--- src/rtl/dff_bank_pipe.sv ---
// dff_bank_pipe: WIDTH-bit, DEPTH-stage enabled register pipeline with valid tag,
// selectable output polarity, async active-low reset and a saturating toggle
// counter on the last stage for switching-activity estimation.
module dff_bank_pipe #(
  parameter int unsigned      WIDTH   = 8,
  parameter int unsigned      DEPTH   = 2,
  parameter bit               INV_OUT = 1'b1,
  parameter logic [WIDTH-1:0] RST_VAL = '0,
  parameter int unsigned      CNT_W   = 16
) (
  input  logic             CLK,
  input  logic             RESETN,
  input  logic             EN,
  input  logic [WIDTH-1:0] D,
  input  logic             IN_VALID,
  output logic [WIDTH-1:0] Q,
  output logic             OUT_VALID,
  input  logic             TGL_CLR,
  output logic [CNT_W-1:0] TGL_CNT,
  output logic             TGL_SAT
);

  localparam int unsigned INC_W = $clog2(WIDTH + 1);
  localparam int unsigned SUM_W = (CNT_W + 1 > INC_W) ? CNT_W + 1 : INC_W;
  localparam logic [SUM_W-1:0] CNT_MAX = SUM_W'({CNT_W{1'b1}});

  logic [WIDTH-1:0] stage_q [DEPTH];
  logic [DEPTH-1:0] valid_q;
  logic [WIDTH-1:0] last_next;
  logic [WIDTH-1:0] diff;
  logic [INC_W-1:0] inc;
  logic [SUM_W-1:0] sum;
  logic [CNT_W-1:0] tgl_cnt_q;
  logic             tgl_sat_q;

  // Value the last stage would take on an enabled edge.
  generate
    if (DEPTH == 1) begin : g_last_d
      always_comb last_next = D;
    end else begin : g_last_prev
      always_comb last_next = stage_q[DEPTH-2];
    end
  endgenerate

  // Plain shift register: everything advances together on EN, otherwise holds.
  always_ff @(posedge CLK or negedge RESETN) begin
    if (!RESETN) begin
      for (int unsigned i = 0; i < DEPTH; i++) begin
        stage_q[i] <= RST_VAL;
      end
      valid_q <= '0;
    end else if (EN) begin
      stage_q[0] <= D;
      valid_q[0] <= IN_VALID;
      for (int unsigned i = 1; i < DEPTH; i++) begin
        stage_q[i] <= stage_q[i-1];
        valid_q[i] <= valid_q[i-1];
      end
    end
  end

  // Popcount of last-stage bits about to flip, and the widened running sum.
  always_comb begin
    diff = EN ? (last_next ^ stage_q[DEPTH-1]) : '0;
    inc  = '0;
    for (int unsigned i = 0; i < WIDTH; i++) begin
      inc = inc + INC_W'(diff[i]);
    end
    sum = SUM_W'(tgl_cnt_q) + SUM_W'(inc);
  end

  // Saturating toggle counter; clear has priority over any increment.
  always_ff @(posedge CLK or negedge RESETN) begin
    if (!RESETN) begin
      tgl_cnt_q <= '0;
      tgl_sat_q <= 1'b0;
    end else if (TGL_CLR) begin
      tgl_cnt_q <= '0;
      tgl_sat_q <= 1'b0;
    end else if (sum > CNT_MAX) begin
      tgl_cnt_q <= '1;
      tgl_sat_q <= 1'b1;
    end else begin
      tgl_cnt_q <= sum[CNT_W-1:0];
    end
  end

  // Counting uses stored polarity; the inversion only applies at the pin.
  assign Q         = INV_OUT ? ~stage_q[DEPTH-1] : stage_q[DEPTH-1];
  assign OUT_VALID = valid_q[DEPTH-1];
  assign TGL_CNT   = tgl_cnt_q;
  assign TGL_SAT   = tgl_sat_q;

endmodule

--- config.mk ---
export PLATFORM = ihp-sg13g2
export DESIGN_NAME = dff_bank_pipe
export DESIGN_NICKNAME = d
export VERILOG_FILES = /design/src/rtl/dff_bank_pipe.sv
export SDC_FILE = /design/constraint.sdc
export NUM_CORES = 1
export LEC_CHECK = 0
export ABC_AREA = 0
export BUFFER_PORTS_ARGS = -buffer_cell sg13g2_buf_2
export CAP_MARGIN = 20
export CELL_PAD_IN_SITES_DETAIL_PLACEMENT = 1
export CELL_PAD_IN_SITES_GLOBAL_PLACEMENT = 1
export CORE_MARGIN = 25
export CORE_UTILIZATION = 45
export DETAILED_ROUTE_END_ITERATION = 16
export PLACE_DENSITY = 0.8
export SLEW_MARGIN = 20
export SYNTH_ARGS = -nofsm -noshare
export SYNTH_HDL_FRONTEND = slang
export SYNTH_SLANG_ARGS = --single-unit
--- constraint.sdc ---
create_clock -name CLK -period 2.4 [get_ports CLK]
set_input_delay 0.12 -clock CLK [delete_from_list [all_inputs] [get_ports CLK]]
set_output_delay 0.12 -clock CLK [all_outputs]
set_load 0.01 [all_outputs]
## Word level (Yosys, flattened, before mapping)

Index checks and enable logic that the tools add are counted.

| word-level totals | value |
|---|---|
| register bits | 35 |

| operators by class | value |
|---|---|
| add/sub/neg operators | 8 |
| $lt $le $gt $ge | 1 |
| mux-type cells | 5 |
| bitwise logic cells | 2 |
| reduce and logical (&&, ||, !) cells | 1 |

Operators with widths:

| cell | number |
|---|---|
| 16-bit two-way mux | 2 |
| 16-bit by 4-bit adder with 17-bit output | 1 |
| 17-bit by 16-bit greater-than comparator with 1-bit output, second input constant | 1 |
| 4-bit by 1-bit adder with 4-bit output | 4 |
| 8-bit two-way mux | 1 |
| 8-bit inverter | 1 |
| 8-bit XOR | 1 |
| 3-bit by 1-bit adder with 4-bit output | 1 |
| 2-bit by 1-bit adder with 3-bit output | 1 |
| 1-bit by 1-bit adder with 2-bit output | 1 |
| 1-bit two-way mux | 2 |
| 2-bit nonzero test | 1 |

## Depth between registers and ports, before layout

Gate-level depths: netlist of the first run.

| depth | value |
|---|---|
| word-level depth | 13 |
| mapped depth | 11 |
| mapped depth without buffers | 10 |

## Worst setup path after synthesis of the first run

OpenSTA, ideal clock, no wires.

| timing path | value |
|---|---|
| kind | flip-flop to flip-flop |
| start point | register stage_q (netlist bit last_next[0]) |
| end point | register tgl_cnt_q[10] (netlist: TGL_CNT[10]) |
| arrival | 1803 ps |
| path slack | 459 ps |
| cell stages (with the launch flop) | 12 |
| buffers on the path | 1 |
| path through | dfrbpq_1 > xor2_1 > xnor2_1 > xnor2_1 > mux2_2 > a221oi_1 > a221oi_1 > nor3_2 > a21o_2 > buf_8 > nand4_1 > a221oi_1 |

| between the ends | value |
|---|---|
| longest elaborated chain between the ends | 13 |

Ends and longest elaborated chain:

| what | RTL line | RTL |
|---|---|---|
| start: declaration | 27 | `logic [WIDTH-1:0] stage_q [DEPTH];` |
| start signal: indexed assignment | 56 | `stage_q[i] <= stage_q[i-1];` |
| 8-bit XOR * | 64 | `diff = EN ? (last_next ^ stage_q[DEPTH-1]) : '0;` |
| 8-bit two-way mux * | 64 |  |
| 1-bit by 1-bit adder with 2-bit output * | 67 | `inc = inc + INC_W'(diff[i]);` |
| 2-bit by 1-bit adder with 3-bit output * | 67 |  |
| 3-bit by 1-bit adder with 4-bit output * | 67 |  |
| 4-bit by 1-bit adder with 4-bit output * (4 in a row) | 67 |  |
| 16-bit by 4-bit adder with 17-bit output * | 69 | `sum = SUM_W'(tgl_cnt_q) + SUM_W'(inc);` |
| 17-bit by 16-bit greater-than comparator with 1-bit output | 80 | `end else if (sum > CNT_MAX) begin` |
| 16-bit two-way mux * | 80 |  |
| 16-bit two-way mux * | 77 | `end else if (TGL_CLR) begin` |
| end signal: assignment | 84 | `tgl_cnt_q <= sum[CNT_W-1:0];` |
| end: declaration | 33 | `logic [CNT_W-1:0] tgl_cnt_q;` |

Mark *: on every way between the ends. The rest lies on a longest branch, timed or not.
A chain may end at the register's enable or synchronous reset.

## Worst setup path after layout of the first run

Ends and elaborated chain as after synthesis.

==> impl_metrics.csv, run 1 <==
group,metric,value,unit
setup_path,cp.arrival,2.21,ns
sta,drv_slew,0,
pwr,ir_drop,0.00291,V
sta,setup_tns,0,ns
pwr,leakagePower,213,nW
finish,syn_to_final_growth,14.5,%
clocking,ctsResizeCount,0,
global_routing,grt_pass1_vias,1908,
synth,ys_ff_latch,35,
synth,synthFlopType,"dfrbpq_1",
placed_design,place.gp.congestion,0.467,
setup_path,cp_slowest_cell,"xnor2_1",
route,vias_per_cell,6.00,
clocking,cts_root_buf,"buf_4",
synth,yosysTopAreaCell,"dfrbpq_1",
setup_path,cpMostUsedCell,"xnor2_1",
synth,syn_area,3750,um2
synth,avgSynthCellArea,16.5,um2
synth,synth_commonest_cells,"35 x dfrbpq_1, 26 x nand2_1, 20 x xnor2_1, 19 x inv_1, 17 x o21ai_1",
placed_design,place_inst,272,
pwr,pwr_density_cell,399,nW/um2
global_routing,grt.total_usage,5.42,%
die,nWellTaps,0,
global_routing,antenna_found_initial,0,
setup_path,cp_max_fo,8,
clocking,numCtsBuffers,9,
synth,yosysUniqueCellTypes,30,
clocking,cts_hold_buf,0,
placed_design,placed_cell_area,4100,um2
job,max-cap-violations,0,
synth,yosysMostFrequentCell,"dfrbpq_1",
finish,final_nets,300,
finish,insertedDiodeCount,0,
synth,synth_warnings,1,
die,fp.dieW,141,um
die,ioPinCount,39,
clocking,clkSinkCount,35,
min_path,hp-class,"input pin to flop",
sta,drv_fanout,0,
setup_path,path_cells,"xor2_1 -> xnor2_1 -> xnor2_1 -> buf_2 -> xnor2_1 -> a221oi_1 -> a21o_1 -> a21o_2 -> a21o_2 -> buf_1 -> a221oi_1",
setup_path,cpPeakStageDelay,0.22,ns
sta,grt_setup_unrepaired,"false",
setup_path,critPathLaunchType,"flop",
sta,hold_viol,0,
die,dieArea,20000,um2
clocking,clk_pin_slew,0.04,ns
finish,final_core_utilization,54.5,%
sta,fin_crit,2.14,ns
die,placementRows,23,
sta,relSlewSlack,89.9,%
setup_path,critPathKind,"flop to flop",
run_status,outcome,"finished clean",
sta,tightest_slew,0.253,ns
clocking,insertion_delay,0.22,ns
route,vias,1739,
finish,drive_gt1_share,19.7,%
synth,syn-num-nets,241,
synth,netlist_top_cells_area,"dfrbpq_1 46%, xnor2_1 7.7%, nand2_1 5.0%",
global_routing,grt_pass1_wl,11.9,mm
synth,syn_inst,228,
global_routing,overflow,0,
setup_path,critPathCaptureType,"flop",
route,drt_iter0_markers,90,
sta,setup-violations-final,0,
clocking,clk_path_buf_depth,2,
clocking,cts_tree,"built",
setup_path,critPathRequiredTime,2.47,ns
global_routing,grt_max_degree,9,
route,post_drt_wl_per_cell,25.6,um
route,drt_wl_total,7.42,mm
sta,finClkSkew,0.00569,ns
route,drc,0,
die,initial_core_util,47.6,%
die,fp.coreArea,7890,um2
clocking,htreeDepth,3,
synth,netlist.area_leader.share,45.7,%
sta,max_freq,0.468,GHz
sta,finalCritPeriodShare,89.1,%
die,fp.dieH,141,um
finish,fin_area,4300,um2
finish,finalNonFillerCells,290,
synth,ys_seq_area_share,45.7,%
placed_design,numPortBuffers,38,
placed_design,dp_hpwl,5.73,mm
route,ant_nets,0,
route,drt_first_pass_iters,4,
==> through the flow <==
| step | worst slack [ns] | hold WS (ns) | power, mW |
|---|---|---|---|
| 6_report | 0.262 | 0.0547 | 1.71 |
| 5_1_grt | 0.0326 | 0.0372 | 1.81 |
| 4_1_cts | 0.0993 | 0.0482 | 1.70 |
| 3_5_place_dp | 0.134 | 0.276 | 1.42 |
| 3_3_place_gp | 0.273 | 0.277 | 1.41 |
| 2_1_floorplan | 0.459 | 0.217 | 1.29 |
==> what timing repair did <==
item / in CTS / in global routing
setup buffers: 0 / 4
endpoints found under the hold margin: 0 / 0
endpoints found under the setup margin: 0 / 15
==> where the power goes <==
| group | switching [mW] | internal (mW) |
|---|---|---|
| combinational | 0.282 | 0.257 |
| clock | 0.142 | 0.144 |
| sequential | 0.0314 | 0.856 |
| total | 0.456 | 1.26 |
==> area by class of cell <==
type                    count  area [um2]
multi-input cells         165        1830
flip-flops and latches     35        1710
clock buffers               9         131
fillers                   564        3590
clock inverters             5        27.2
repair buffers             57         492
inverters                  19         103
==> logic make-up after synthesis <==
| kind of cell | share of synthesized area (%) |
|---|---|
| XOR/XNOR | 10.4 |
| AO/OA/AOI/OAI | 13.9 |
| buffers and inverters | 5.61 |
| flip-flops | 45.7 |
| multiplexers | 6.96 |
| AND/OR/NAND/NOR | 17.4 |
==> path summary, 6_finish.rpt <==
check | depth (start not counted) | to | start | slack [ns]
worst min register to register | 2 | TGL_SAT | TGL_SAT | 0.30
worst min-delay path | 2 | TGL_CNT[8] | TGL_CLR | 0.05
max in group asynchronous | 3 | TGL_CNT[2] | RESETN | 1.73
min in group asynchronous | 1 | last_next[3] | RESETN | 0.14
worst max register to register | 11 | TGL_CNT[10] | last_next[0] | 0.26
worst max-delay path | 11 | TGL_CNT[10] | last_next[0] | 0.26
==> layout by cell type (no fill, tap or decap), types with 4 or more instances in the layout <==
master    count
a21o_1        4
a21oi_1      16
a221oi_1      8
and3_1        4
buf_1        17
buf_2        39
buf_4        10
dfrbpq_1     35
inv_1        24
mux2_1       10
mux2_2        4
nand2_1      26
nand2b_1      4
nand3_1       5
nand4_1       5
nor2_1       11
nor2b_1       5
nor3_1        6
o21ai_1      17
xnor2_1      20
xor2_1        7
==> worst max-delay path, delay by kind of cell (launching register included) <==
family | cells | cell delay, ns
xor gates and xnor gates | 4 | 0.71
DFF | 1 | 0.20
AOI/OAI and AO/OA | 5 | 0.81
buffers and inverters | 2 | 0.27
==> state kept, by name (all words and copies together) (netlist names) <==
register   cells
TGL_SAT        1
last_next      8
stage_q        8
TGL_CNT       16
valid_q        2
==> routing by layer <==
layer   part of all wire (%)  GRT usage (%)  up-vias  wire [um]
Metal1                     -              -      931          -
Metal5                     0              0        -          0
Metal3                    43           8.37       10       3220
Metal2                    56           13.7      798       4120
Metal4                   1.1          0.233        0         79
No activity file was read; power rests on OpenSTA's default activity.
==> inputs of run 2 (changes only) <==
Settings changed: CORE_UTILIZATION 45 to 41, PLACE_DENSITY 0.8 to default, PLACE_DENSITY_LB_ADDON from default to 0.1.
Clock period 2.4 ns to 1.9 ns, I/O delays scaled along.
==> run 2 against run 1 <==
Against the previous run: the flow now finishes with violations (setup timing); global-route usage decreased by 0.055 points; sequential share of layout area decreased by 4.0 points; count of clock-buffer cells in the layout is 2 higher; via count grew 7.8%; wire length rose by 10%; first-iteration DRC count increased by 23%; die area increased by 6.3%; clock power increased by 34%; clock skew up 0.0079 ns; critical endpoint is now TGL_CNT[5].
==> impl_metrics.csv, run 2 (synthesized netlist as in run 1, its figures left out) <==
group,metric,value,unit
run_status,outcome,"finished, violations left",
run_status,violations,"setup timing",
sta,finClkSkew,0.0136,ns
finish,layout_common_cells,"54 x buf_1, 48 x buf_2, 34 x dfrbpq_1",
sta,fin_crit,2.05,ns
global_routing,grt_pass1_vias,2090,
setup_path,path_cells,"xor2_1 -> xnor2_1 -> buf_2 -> mux2_2 -> a22oi_1 -> a221oi_1 -> buf_2 -> xnor2_1 -> nor3_2 -> a21o_2 -> buf_1 -> nand3_1 -> buf_4 -> o21ai_1",
finish,syn_to_final_growth,27.2,%
die,fp.dieH,146,um
placed_design,place.gp.congestion,0.486,
route,drt_iter0_markers,111,
route,ant_nets,0,
finish,largest_reg_flops,16,
setup_path,r2r-start,"stage_q[0]",
clocking,clk_pin_slew,0.05,ns
setup_path,critPathCaptureType,"flop",
sta,setup-violations-final,17,
route,wl_metal4,49,um
setup_path,cpPeakStageDelay,0.19,ns
global_routing,grt.total_usage,5.36,%
route,vias_per_cell,5.54,
setup_path,critPathRequiredTime,2.00,ns
sta,fin_ws,-0.153,ns
sta,drv_slew,0,
setup_path,cp_max_fo,7,
route,drt_first_pass_iters,4,
sta,tightest_slew,0.253,ns
setup_path,path_buf_inv,4,
die,dieArea,21200,um2
setup_path,ff2ff_setup_slack,-0.15,ns
route,drc,0,
route,post_drt_wl_per_cell,24.2,um
sta,hold_viol,0,
finish,finalNonFillerCells,338,
pwr,ir_drop,0.00495,V
clocking,clkSinkCount,35,
pwr,power,2.36,mW
clocking,cts_root_buf,"buf_4",
clocking,htreeDepth,3,
sta,grt_setup_unrepaired,"true",
die,placementRows,24,
sta,finalCritPeriodShare,108,%
clocking,insertion_delay,0.23,ns
die,nWellTaps,0,
setup_path,cp_slowest_cell,"dfrbpq_1",
setup_path,cp.arrival,2.15,ns
finish,mostFrequentLayoutCell,"buf_1",
route,drt_wl_total,8.18,mm
sta,max_freq,0.487,GHz
clocking,cts_hold_buf,0,
route,vias,1874,
route,wl_metal3,3.65,mm
setup_path,critPathKind,"flop to flop",
setup_path,cp_top_family,"compound AO/OA/AOI/OAI gates",
min_path,hold_path_depth,2,
finish,final_nets,346,
placed_design,place_inst,304,
sta,drv_fanout,0,
placed_design,numPortBuffers,38,
min_path,min_to,"last_next[6]",
min_path,hp-start,"D[6]",
finish,insertedDiodeCount,0,
die,fp.coreArea,8620,um2
setup_path,critPathLaunchType,"flop",
clocking,cts_tree,"built",
job,max-cap-violations,0,
global_routing,grt_max_degree,9,
clocking,numCtsBuffers,9,
die,fp.dieW,146,um
die,ioPinCount,39,
global_routing,grt_pass1_wl,13.0,mm
sta,relSlewSlack,89.9,%
finish,drive_gt1_share,24.3,%
min_path,hp-class,"input pin to flop",
global_routing,antenna_found_initial,0,
setup_path,reg2reg_to,"TGL_CNT[5]",
global_routing,overflow,0,
route,drt-metal2-wl,4.48,mm
placed_design,dp_hpwl,6.10,mm
pwr,leakagePower,235,nW
setup_path,rr_worst_depth,14,
clocking,clk_path_buf_depth,2,
pwr,pwr_density_cell,495,nW/um2
die,initial_core_util,43.5,%
## run 2: changes by cell type in the layout (fill, tap and decap cells not counted), sizes merged
cell and change:
buf +48
## run 2: how the worst max path moves through the flow
stage / startpoint / end / cells after the start
3_5_place_dp: stage_q[2] / TGL_CNT[12] / 11
4_1_cts: last_next[2] / TGL_CNT[12] / 12
5_1_grt: stage_q[0] / TGL_CNT[12] / 12
6_report: stage_q[0] / TGL_CNT[5] / 14
2_1_floorplan: last_next[0] / TGL_CNT[5] / 11
3_3_place_gp: stage_q[4] / TGL_CNT[9] / 12
## run 2: what timing repair did
item	in CTS	in global routing
gates resized for setup	12	11
endpoints found under the setup margin	17	17
pin swaps	19	3
setup buffers	16	4
## run 2: per-layer routing
metal | global-route usage (%) | vias to the layer above | part of all wire [%]
Metal5 | 0 | - | 0
Metal4 | 0 | 0 | 0.60
Metal3 | 8.92 | 17 | 45
Metal2 | 13.0 | 832 | 55
Metal1 | - | 1025 | -
## run 2: metrics by stage
stage | utilization (%) | instance area [um2] | hold WS (ns) | TNS, ns | setup WS, ns
5_1_grt | 55.4 | 4780 | 0.0320 | -4.58 | -0.306
3_3_place_gp | 50.5 | 4350 | 0.276 | -0.0358 | -0.0277
2_1_floorplan | - | 3760 | 0.192 | 0 | 0.00411
4_1_cts | 54.7 | 4710 | 0.0384 | -0.423 | -0.0728
3_5_place_dp | 50.5 | 4350 | 0.269 | -0.623 | -0.144
6_report | 55.4 | 4780 | 0.0507 | -1.85 | -0.153
## run 2: area by class of cell
| type | count | area (um2) |
|---|---|---|
| fillers | 596 | 3850 |
| inverters | 19 | 103 |
| flip-flops and latches | 35 | 1720 |
| repair buffers | 103 | 875 |
| clock buffers | 11 | 145 |
| multi-input cells | 165 | 1910 |
| clock inverters | 5 | 27.2 |
## run 2: power by group
group	total [mW]	internal (mW)	switching, mW
clock	0.383	0.193	0.189
sequential	1.12	1.08	0.0398
combinational	0.858	0.435	0.423
total	2.36	1.71	0.652
==> inputs of run 3 (changes only) <==
Settings changed: BUFFER_PORTS_ARGS -buffer_cell sg13g2_buf_2 to default, CORE_UTILIZATION 41 to 45, CTS_CLUSTER_DIAMETER from default to 60, DONT_BUFFER_PORTS from default to 1.
Clock period 1.9 ns to 1.7 ns, I/O delays scaled along.
==> run 3 against run 2 <==
Against the previous run: wire length is 5.9% higher; worst hold slack worse by 0.14 ns; non-clock buffer count is 23 lower; critical endpoint is now TGL_CNT[15]; largest power group unchanged; the flow finishes with violations (hold timing, setup timing); register-to-register slack worse by 0.16 ns.
==> impl_metrics.csv, run 3 (synthesized netlist as in run 1, its figures left out) <==
group,metric,value,unit
run_status,outcome,"finished, violations left",
run_status,violations,"hold timing, setup timing",
finish,finalNonFillerCells,313,
placed_design,numPortBuffers,0,
sta,drv_fanout,0,
sta,hold_viol,12,
pwr,p_comb_share,35.4,%
setup_path,cp_slowest_cell,"mux2_2",
placed_design,dp_hpwl,5.79,mm
setup_path,path_buf_inv,1,
finish,final_nets,323,
clocking,insertion_delay,0.22,ns
route,drt_iter0_markers,145,
clocking,clk_path_buf_depth,2,
finish,fillers,537,
global_routing,antenna_found_initial,0,
pwr,p_sw_share,27.7,%
setup_path,cp_top_family,"compound AO/OA/AOI/OAI gates",
clocking,clk_pin_slew,0.04,ns
sta,setup-violations-final,17,
global_routing,overflow,0,
min_path,hp-class,"input pin to flop",
pwr,seqPwrFrac,48.9,%
pwr,clkPwrFrac,15.7,%
clocking,htreeDepth,3,
route,drt_first_pass_iters,4,
setup_path,path_cells,"xor2_1 -> xnor2_1 -> xnor2_1 -> mux2_2 -> a221oi_1 -> a21o_1 -> a21o_2 -> a21o_2 -> nand4_1 -> buf_1 -> o21ai_1",
pwr,pwr_density_cell,551,nW/um2
setup_path,cp.arrival,2.10,ns
setup_path,cp_max_fo,5,
clocking,numCtsBuffers,9,
finish,fin_area,4680,um2
pwr,ir_drop,0.00836,V
die,placementRows,23,
global_routing,grt.total_usage,5.96,%
route,vias_per_cell,6.14,
pwr,leakagePower,193,nW
finish,final_core_utilization,59.3,%
finish,syn_to_final_growth,24.6,%
finish,drive_gt1_share,13.4,%
global_routing,grt_pass1_wl,13.2,mm
sta,finClkSkew,0.00589,ns
sta,hold_slack,-0.0904,ns
finish,final-seq-area,1720,um2
setup_path,critPathLaunchType,"flop",
die,fp.coreArea,7890,um2
placed_design,preCtsSetupSlack,-0.341,ns
die,fp.dieW,141,um
finish,layout_common_cells,"54 x buf_1, 33 x dfrbpq_1, 26 x nand2_1",
sta,grt_setup_unrepaired,"true",
sta,drv_slew,0,
sta,fin_ws,-0.309,ns
finish,mostFrequentLayoutCell,"buf_1",
setup_path,rr_worst_depth,11,
placed_design,place.gp.congestion,0.486,
die,nWellTaps,0,
pwr,p_switching,714,uW
route,drc,0,
global_routing,grt_pass1_vias,2025,
route,ant_nets,0,
setup_path,crit_cells,11,
setup_path,critPathRequiredTime,1.79,ns
sta,tightest_slew,0.245,ns
die,dieArea,20000,um2
job,max-cap-violations,0,
clocking,clkSinkCount,35,
finish,multi_input_area,1910,um2
placed_design,placed_cell_area,3970,um2
placed_design,place_inst,260,
sta,relSlewSlack,90.2,%
die,fp.dieH,141,um
die,initial_core_util,47.6,%
setup_path,critPathCaptureType,"flop",
sta,setup_tns,-4.55,ns
setup_path,cpPeakStageDelay,0.22,ns
route,post_drt_wl_per_cell,27.7,um
route,vias,1923,
clocking,cts_root_buf,"buf_4",
die,ioPinCount,39,
sta,fin_crit,2.01,ns
sta,max_freq,0.498,GHz
route,drt_wl_total,8.67,mm
finish,insertedDiodeCount,0,
setup_path,critPathKind,"flop to flop",
sta,finalCritPeriodShare,118,%
clocking,cts_tree,"built",
min_path,hold_path_depth,1,
pwr,internal_power,1.86,mW
finish,largest_reg_flops,16,
global_routing,grt_max_degree,36,
pwr,power,2.58,mW
[run 3: cell type report]
class                      instances  share of cell area (%)
inverter                          19                    2.21
timing repair buffer              80                    16.8
multi-input combinational        165                    40.8
clock inverter                     5                   0.582
clock buffer                       9                    2.79
sequential                        35                    36.7
[run 3: routing by layer]
| metal | wire length, um | vias up | global-route usage, % |
|---|---|---|---|
| Metal3 | 3500 | 31 | 8.60 |
| Metal1 | - | 979 | - |
| Metal2 | 4930 | 913 | 16.2 |
| Metal5 | 0 | - | 0 |
| Metal4 | 234 | 0 | 0 |
[run 3: final timing paths]
path | from | endpoint | slack, ns
worst max-delay path | last_next[0] | TGL_CNT[15] | -0.31
worst min-delay path | TGL_CLR | TGL_CNT[4] | -0.09
worst max register to register | last_next[0] | TGL_CNT[15] | -0.31
worst min register to register | last_next[1] | stage_q[1] | 0.32
max in group asynchronous | RESETN | TGL_CNT[14] | 0.63
min in group asynchronous | RESETN | TGL_SAT | 0.47
[run 3: power groups by stage]
stage	Clock, mW	Sequential [mW]	Combinational [mW]
after CTS	0.413	1.26	0.877
final	0.404	1.26	0.913
after floorplan	0	1.26	0.562
after global routing	0.452	1.27	1.00
after global placement	0	1.27	0.739
after detailed placement	0	1.28	0.783
[run 3: timing repair]
item / in CTS / in global routing
pin swaps: 15 / 14
hold buffers: 15 / 3
setup buffers: 8 / 5
resized for setup: 11 / 9
endpoints found under the hold margin: 64 / 13
setup endpoints to repair: 17 / 17
